## config.mk

```make
export PLATFORM = asap7
export DESIGN_NAME = mpadd_seq_flat
export DESIGN_NICKNAME = d
export VERILOG_FILES = /design/src/rtl/mpadd_seq_if.sv /design/src/rtl/mpadd_seq.sv /design/src/flat_wrapper.sv
export SDC_FILE = /design/constraint.sdc
export NUM_CORES = 1
export LEC_CHECK = 0
export CORE_ASPECT_RATIO = 1.25
export CORE_MARGIN = 3
export CORE_UTILIZATION = 35
export CORNER = BC
export CTS_CLUSTER_DIAMETER = 25
export CTS_CLUSTER_SIZE = 16
export DETAILED_ROUTE_END_ITERATION = 10
export DONT_BUFFER_PORTS = 1
export SLEW_MARGIN = 20
export SYNTH_ARGS = -nofsm -noshare
export SYNTH_HDL_FRONTEND = slang
export SYNTH_SLANG_ARGS = --single-unit
```

## constraint.sdc

```tcl
# times in ps, capacitances in fF
create_clock -name clk -period 480 [get_ports clk]
set_input_delay 48 -clock clk [delete_from_list [all_inputs] [get_ports clk]]
set_output_delay 48 -clock clk [all_outputs]
set_load 2 [all_outputs]
```

## src/rtl/mpadd_seq_if.sv

```systemverilog
// Limb streams of the multi-precision add sequencer: operand pairs in, sum limbs out.
// The master side drives operands and consumes sums; the slave side is the sequencer.
interface mpadd_seq_if;
  logic        in_valid;
  logic        in_ready;
  logic [31:0] a_word;
  logic [31:0] b_word;
  logic        out_valid;
  logic        out_ready;
  logic [31:0] s_word;
  logic        s_last;

  modport master (
    output in_valid, a_word, b_word, out_ready,
    input  in_ready, out_valid, s_word, s_last
  );

  modport slave (
    input  in_valid, a_word, b_word, out_ready,
    output in_ready, out_valid, s_word, s_last
  );
endinterface

```

## src/rtl/mpadd_seq.sv

```systemverilog
// Multi-precision add/subtract sequencer: WORDS 32-bit limbs, LS limb first, carry chained in a register.
// Optional signed-overflow output ovf is enabled by defining MPADD_SEQ_OVF_EN.
module mpadd_seq #(
  parameter int WORDS = 4
) (
  input  logic clk,
  input  logic rst,
  input  logic start,
  input  logic sub,
  output logic busy,
  output logic done,
  output logic cout,
`ifdef MPADD_SEQ_OVF_EN
  output logic ovf,
`endif
  mpadd_seq_if.slave bus
);

  localparam int CW = $clog2(WORDS);
  localparam logic [CW-1:0] LAST = CW'(WORDS - 1);

  typedef enum logic [1:0] {IDLE, RUN, DRAIN} state_t;

  state_t      state;
  state_t      state_next;
  logic        op_sub;
  logic        carry;
  logic [CW-1:0] cnt;
  logic [31:0] s_reg;
  logic        s_last_reg;
  logic        out_valid_reg;
  logic        in_ready_int;
  logic        in_fire;
  logic        out_fire;
  logic        start_ok;
  logic [31:0] b_eff;
  logic [32:0] sum;

  assign start_ok = start && (state == IDLE);
  assign in_fire  = bus.in_valid && in_ready_int;
  assign out_fire = out_valid_reg && bus.out_ready;

  // Subtraction is a + ~b + 1; the +1 comes from the carry seeded with op_sub at start.
  assign b_eff = op_sub ? ~bus.b_word : bus.b_word;
  assign sum   = {1'b0, bus.a_word} + {1'b0, b_eff} + 33'(carry);

  always_ff @(posedge clk) begin
    if (rst) state <= IDLE;
    else     state <= state_next;
  end

  always_comb begin
    state_next = state;
    case (state)
      IDLE:    if (start) state_next = RUN;
      RUN:     if (in_fire && (cnt == LAST)) state_next = DRAIN;
      DRAIN:   if (out_fire && s_last_reg) state_next = IDLE;
      default: state_next = IDLE;
    endcase
  end

  // The single output register may be refilled in the same cycle it is drained.
  always_comb begin
    busy         = (state != IDLE);
    in_ready_int = (state == RUN) && (!out_valid_reg || bus.out_ready);
  end

  assign bus.in_ready  = in_ready_int;
  assign bus.out_valid = out_valid_reg;
  assign bus.s_word    = s_reg;
  assign bus.s_last    = s_last_reg;

`ifdef MPADD_SEQ_OVF_EN
  logic ovf_top;

  // Overflow is carry-in XOR carry-out of bit 31; the last loaded limb is the top one.
  always_ff @(posedge clk) begin
    if (rst) begin
      ovf_top <= 1'b0;
      ovf     <= 1'b0;
    end else begin
      if (in_fire)
        ovf_top <= bus.a_word[31] ^ b_eff[31] ^ sum[31] ^ sum[32];
      if (out_fire && s_last_reg)
        ovf <= ovf_top;
    end
  end
`endif

  always_ff @(posedge clk) begin
    if (rst) begin
      op_sub        <= 1'b0;
      carry         <= 1'b0;
      cnt           <= '0;
      s_reg         <= '0;
      s_last_reg    <= 1'b0;
      out_valid_reg <= 1'b0;
      done          <= 1'b0;
      cout          <= 1'b0;
    end else begin
      done <= 1'b0;
      if (start_ok) begin
        op_sub <= sub;
        carry  <= sub;
        cnt    <= '0;
      end
      if (in_fire) begin
        s_reg         <= sum[31:0];
        carry         <= sum[32];
        out_valid_reg <= 1'b1;
        s_last_reg    <= (cnt == LAST);
        cnt           <= cnt + 1'b1;
      end else if (out_fire) begin
        out_valid_reg <= 1'b0;
      end
      if (out_fire && s_last_reg) begin
        done <= 1'b1;
        cout <= op_sub ? ~carry : carry;
      end
    end
  end

endmodule

```

## src/flat_wrapper.sv

```systemverilog
// flat-port wrapper written by rule: the top's interface ports become plain ports
module mpadd_seq_flat 
#(
  parameter int WORDS = 4
)
  (clk, rst, start, sub, busy, done, cout, bus_in_valid, bus_a_word, bus_b_word, bus_out_ready, bus_in_ready, bus_out_valid, bus_s_word, bus_s_last);
  mpadd_seq_if bus_i ();
  input  logic clk;
  input  logic rst;
  input  logic start;
  input  logic sub;
  output logic busy;
  output logic done;
  output logic cout;
  input wire logic [$bits(bus_i.in_valid)-1:0] bus_in_valid;
  input wire logic [$bits(bus_i.a_word)-1:0] bus_a_word;
  input wire logic [$bits(bus_i.b_word)-1:0] bus_b_word;
  input wire logic [$bits(bus_i.out_ready)-1:0] bus_out_ready;
  output wire logic [$bits(bus_i.in_ready)-1:0] bus_in_ready;
  output wire logic [$bits(bus_i.out_valid)-1:0] bus_out_valid;
  output wire logic [$bits(bus_i.s_word)-1:0] bus_s_word;
  output wire logic [$bits(bus_i.s_last)-1:0] bus_s_last;
  assign bus_i.in_valid = bus_in_valid;
  assign bus_i.a_word = bus_a_word;
  assign bus_i.b_word = bus_b_word;
  assign bus_i.out_ready = bus_out_ready;
  assign bus_in_ready = bus_i.in_ready;
  assign bus_out_valid = bus_i.out_valid;
  assign bus_s_word = bus_i.s_word;
  assign bus_s_last = bus_i.s_last;
  mpadd_seq #(.WORDS(WORDS)) u_core (.clk(clk), .rst(rst), .start(start), .sub(sub), .busy(busy), .done(done), .cout(cout), .bus(bus_i));
endmodule
```

After elaboration in Yosys (flattened, before gate mapping):

Cells that the tools add are included.

* word-level logic and storage cells: 46
* output and inout port bits: 38
* flip-flop bits (word level): 42
* input bits: 70

* reduce and logical (&&, ||, !) cells: 13
* equality and inequality tests: 6
* add/subtract/negate cells: 3
* mux-type cells: 13
* bitwise operators: 2

Operator list (count)
* 32-bit by 32-bit adder with 33-bit output: 1
* 33-bit by 1-bit adder with 33-bit output: 1
* 32-bit 2-to-1 mux: 1
* 32-bit NOT: 1
* 2-bit 2-to-1 mux: 5
* 1-bit logical AND: 6
* 1-bit 2-to-1 mux: 6
* 2-bit case mux with 3 select lines: 1
* 2-bit nonzero test: 3
* 2-bit == test, second input constant: 2
* 2-bit by 1-bit inequality test with 1-bit output, second input constant: 2
* 3-bit AND reduction: 1
* 2-bit by 1-bit adder with 2-bit output, second input constant: 1
* 2-bit by 1-bit == test with 1-bit output, second input constant: 1
* 2-bit zero test: 1
* 2-bit inequality test, second input constant: 1
* 1-bit zero test: 1
* 1-bit logical OR: 1
* 1-bit NOT: 1

Depth between registers and ports, before layout:

* word-level depth: 7
* mapped depth: 16
* gate-level depth less buffers: 12

Worst setup path before layout:

No wires, ideal clock.

* path kind: reg2reg
* start point: register u_core.op_sub
* end point: register u_core.s_reg[26], in the netlist u_core.bus.s_word[26]
* setup time: 15.4 ps
* data arrival time: 385.5 ps
* path slack: 79.1 ps
* stages on the path, launching flop included: 17
* data required time: 464.6 ps
* buffers on the path: 4
* clock period less this slack: 400.9 ps
* cells stage by stage: DFFHQNx1 -> BUFx6f -> BUFx2 -> BUFx2 -> BUFx2 -> XNOR2x2 -> FAx1 -> INVx1 -> FAx1 -> NAND2x1 -> MAJx2 -> AO32x2 -> AO31x2 -> AOI211x1 -> OA31x2 -> OR4x1 -> AND4x1

* longest elaborated chain between the ends: 3

RTL lines
* start, declared: RTL line mpadd_seq.sv:26 `logic op_sub;`
* start signal, assigned: RTL line mpadd_seq.sv:103 `op_sub <= sub;`
* 32-bit 2-to-1 mux: RTL line mpadd_seq.sv:44 `assign b_eff = op_sub ? ~bus.b_word : bus.b_word;`
* 32-bit by 32-bit adder with 33-bit output: RTL line mpadd_seq.sv:45 `assign sum = {1'b0, bus.a_word} + {1'b0, b_eff} + 33'(carry);`
* 33-bit by 1-bit adder with 33-bit output: RTL line mpadd_seq.sv:45
* end signal, assigned: RTL line mpadd_seq.sv:108 `s_reg <= sum[31:0];`
* end, declared: RTL line mpadd_seq.sv:29 `logic [31:0] s_reg;`

Every way passes these cells.
A chain may end at the register's enable or synchronous reset.

Worst setup path in the final report:

* start point: register u_core.op_sub
* end point: register u_core.carry

* longest elaborated chain between the ends: 4

RTL lines
* 32-bit 2-to-1 mux: RTL line mpadd_seq.sv:44
* 32-bit by 32-bit adder with 33-bit output: RTL line mpadd_seq.sv:45
* 33-bit by 1-bit adder with 33-bit output: RTL line mpadd_seq.sv:45
* 1-bit 2-to-1 mux: RTL line mpadd_seq.sv:107 `if (in_fire) begin`
* end signal, assigned: RTL line mpadd_seq.sv:104 `carry <= sub;`
* end signal, assigned: RTL line mpadd_seq.sv:109 `carry <= sum[32];`
* end, declared: RTL line mpadd_seq.sv:27 `logic carry;`

Every way passes these cells.

==> metrics.txt <==
status=completed; P_int=0.0003468 W; top-area cell type share of the netlist area=0.1694; Worst slew margin=0.2009; M2 WL=697 microns; hold path startpoint=rst; switching share of power=0.3553; Post-CTS Repair Setup Buffers=0; commonest non-fill, non-tap cell in the layout=AO21x1; clock skew=2.115 ps; max reg flops=32; Final Wtd Congestion=0.5502; sequence of cells on the critical path=BUFx3 -> XNOR2x2 -> NOR2x1 -> NAND2x1 -> OR2x2 -> OA22x2 -> OA211x2 -> OR5x1 -> AOI211x1; number of distinct library cells after synthesis=40; Area growth syn-to-layout=2.806%; most frequent cells in the layout=AO21x1 (93), XNOR2x2 (84), INVx1 (83); uppermost routed layer=M5; Worst setup EP type=flip-flop; VDD IR-drop max=1.398 mV; routed vias/inst=7.752; clock sink count=42; RSZ-0062 raised after global routing=no; Avg Synthesized Cell Area=0.1154 sq um; DR iter-0 viols=223; worst r2r src=u_core.op_sub; flops & latches, synth=42; post-synthesis instance total=689; Final setup viols=0; Gate power share=0.556; clock share of power=0.168; Max Cap Viol=0; worst slew pin tran=255.7 ps; CTS Hold Bufs=1; final hold vios=0; max incr delay on CP=56 ps; Via Count=6132; final design utilization=0.3691; slowest cell on the critical path=XNOR2x2; switching power total=0.0001911 W; count of final max-slew check failures=0; TNS Setup=0 ps; Routed Antenna Nets=0; Startpoint Class=flip-flop; Root Driver=BUFx4; M3 WL=931 microns; residual DRC count=0; r2r worst-path depth=9; reg2reg end=u_core.carry; global-route wire length before repair=3010 microns; Die Span Y=22.85 microns; fmax=2.705 GHz; PortBufs=0; Hold WC Path Type=primary input to flip-flop; Initial Util=0.3591; Yosys warning count=1; global route overflow=0; Worst-Skew Late Latency=43 ps; synth top area cells=XNOR2x2 (17%), DFFHQNx1 (15%), AO21x1 (10%), AO221x1 (7.9%), OA211x2 (5.4%); Worst Hold Depth=1; die area=445.2 sq um; row cnt=61; M4 routed WL=248 microns; largest net degree at the start of global routing=69; share of cells above drive strength 1=0.3348; Tcrit/Tclk final=0.7702; hold worst-path end=u_core.done; Tmin final=369.7 ps; CTS tree=done; cell area power density=6580 mW/mm^2; Seq pwr share=0.275; CP Max Fanout=68; fin nets=740; DPL Wire Length=1646 microns; Num CTS Buffers=5; critical path class=flip-flop to flip-flop; slack of the worst reg-to-reg path=110 ps; io pins=108; H-tree depth=2; area of the mapped netlist=79.52 sq um; Filler cells=1143; Total Wirelength=2015 microns; register area share after synthesis=0.1540; Ant. Diodes=0; die width=19.48 microns; Leak=51.07 nW; Synthesized Nets=761; Max Root-Sink Buffers=2; Pre-antenna DRT Iters=4; CP Data Required Time=513 ps; mean routed wirelength per cell=2.547 microns; Crit path arrival time=402 ps; area leader, netlist=XNOR2x2; Worst-path clk slew=20 ps; Overall Global Routing Usage=0.05155; post-cts sizing count=0; core area=221.5 sq um; vias in the first global route=5586
[cell usage after synthesis, drive strengths merged]
| library cell | n |
|---|---|
| AND2 | 38 |
| AND3 | 26 |
| AND4 | 6 |
| AND5 | 1 |
| AO21 | 93 |
| AO22 | 9 |
| AO221 | 43 |
| AO31 | 3 |
| AO32 | 8 |
| AOI21 | 16 |
| AOI211 | 5 |
| AOI22 | 3 |
| AOI221 | 1 |
| BUF | 30 |
| DFFHQN | 42 |
| FA | 2 |
| INV | 84 |
| MAJ | 3 |
| NAND2 | 36 |
| NAND3 | 1 |
| NOR2 | 34 |
| NOR3 | 3 |
| OA21 | 30 |
| OA211 | 37 |
| OA22 | 2 |
| OA222 | 1 |
| OA31 | 1 |
| OAI21 | 9 |
| OAI22 | 1 |
| OR2 | 6 |
| OR3 | 17 |
| OR4 | 4 |
| OR5 | 3 |
| XNOR2 | 85 |
| XOR2 | 6 |
[final cells by class]
cell class                      count  area, sq um  area share
Multi-Input combinational cell    533        61.15      0.7480
Inverter                           84        3.703     0.04530
Timing Repair Buffer                2       0.1604    0.001962
Clock inverter                      1       0.1021    0.001248
Sequential cell                    42        12.26      0.1500
Tap cell                          122        3.558     0.04352
Clock buffer                        7       0.8165    0.009988
[per-stage QoR]
| step | std cells | total power, W | instance area, sq um | setup slack [ps] | hold WS [ps] |
|---|---|---|---|---|---|
| 4_1_cts | 791 | 0.0005397 | 81.75 | 132.6 | 0.02763 |
| 5_1_grt | 791 | 0.0005556 | 81.75 | 120.4 | 0.8880 |
| 2_1_floorplan | 689 | 0.0004329 | 79.52 | 79.13 | 43.94 |
| 3_5_place_dp | 782 | 0.0004526 | 80.76 | 131.9 | 45.28 |
| 6_report | 791 | 0.0005379 | 81.75 | 110.3 | 1.890 |
| 3_3_place_gp | 782 | 0.0004508 | 80.76 | 133.7 | 45.36 |
[per-layer routing]
metal | up-vias | global-route usage
M5 | 0 | 0.02180
M6 | 0 | 0
M2 | 3321 | 0.09684
M3 | 314 | 0.1019
M4 | 81 | 0.03157
M1 | 2416 | -
M7 | - | 0
[worst max path at each step]
stage | to | cells past startpoint | slack [ps] | startpoint
6_report | u_core.carry | 9 | 110 | u_core.op_sub
5_1_grt | u_core.carry | 9 | 120 | u_core.op_sub
4_1_cts | u_core.bus.s_word[22] | 9 | 133 | u_core.op_sub
3_5_place_dp | u_core.bus.s_word[30] | 9 | 132 | u_core.op_sub
3_3_place_gp | u_core.bus.s_word[30] | 9 | 134 | u_core.op_sub
2_1_floorplan | u_core.bus.s_word[26] | 16 | 79 | u_core.op_sub
[cells by family after synthesis]
kind of cell / count (synthesis) / synth area share
flops: 42 / 0.1540
fa+ha+maj: 5 / 0.01008
buf+inv: 114 / 0.07701
compound gates: 262 / 0.3757
simple gates: 175 / 0.1995
xor+xnor: 91 / 0.1837
[worst max-delay path: cells and delay by family, from the launching register on]
family	cells	cell delay [ps]
compound gates	3	60
xor+xnor	1	56
buf+inv	1	38
flops	1	55
simple gates	4	78
[power groups by stage]
| stage | registers (W) | clock network [W] | logic (W) |
|---|---|---|---|
| 2_1_floorplan | 0.000152 | 0 | 0.000281 |
| 3_3_place_gp | 0.000153 | 0 | 0.000298 |
| 3_5_place_dp | 0.000153 | 0 | 0.000299 |
| 4_1_cts | 0.000148 | 0.0000913 | 0.000300 |
| 5_1_grt | 0.000149 | 0.0000950 | 0.000312 |
| 6_report | 0.000148 | 0.0000906 | 0.000299 |
Note: power is estimated with default switching activity, not from simulation.
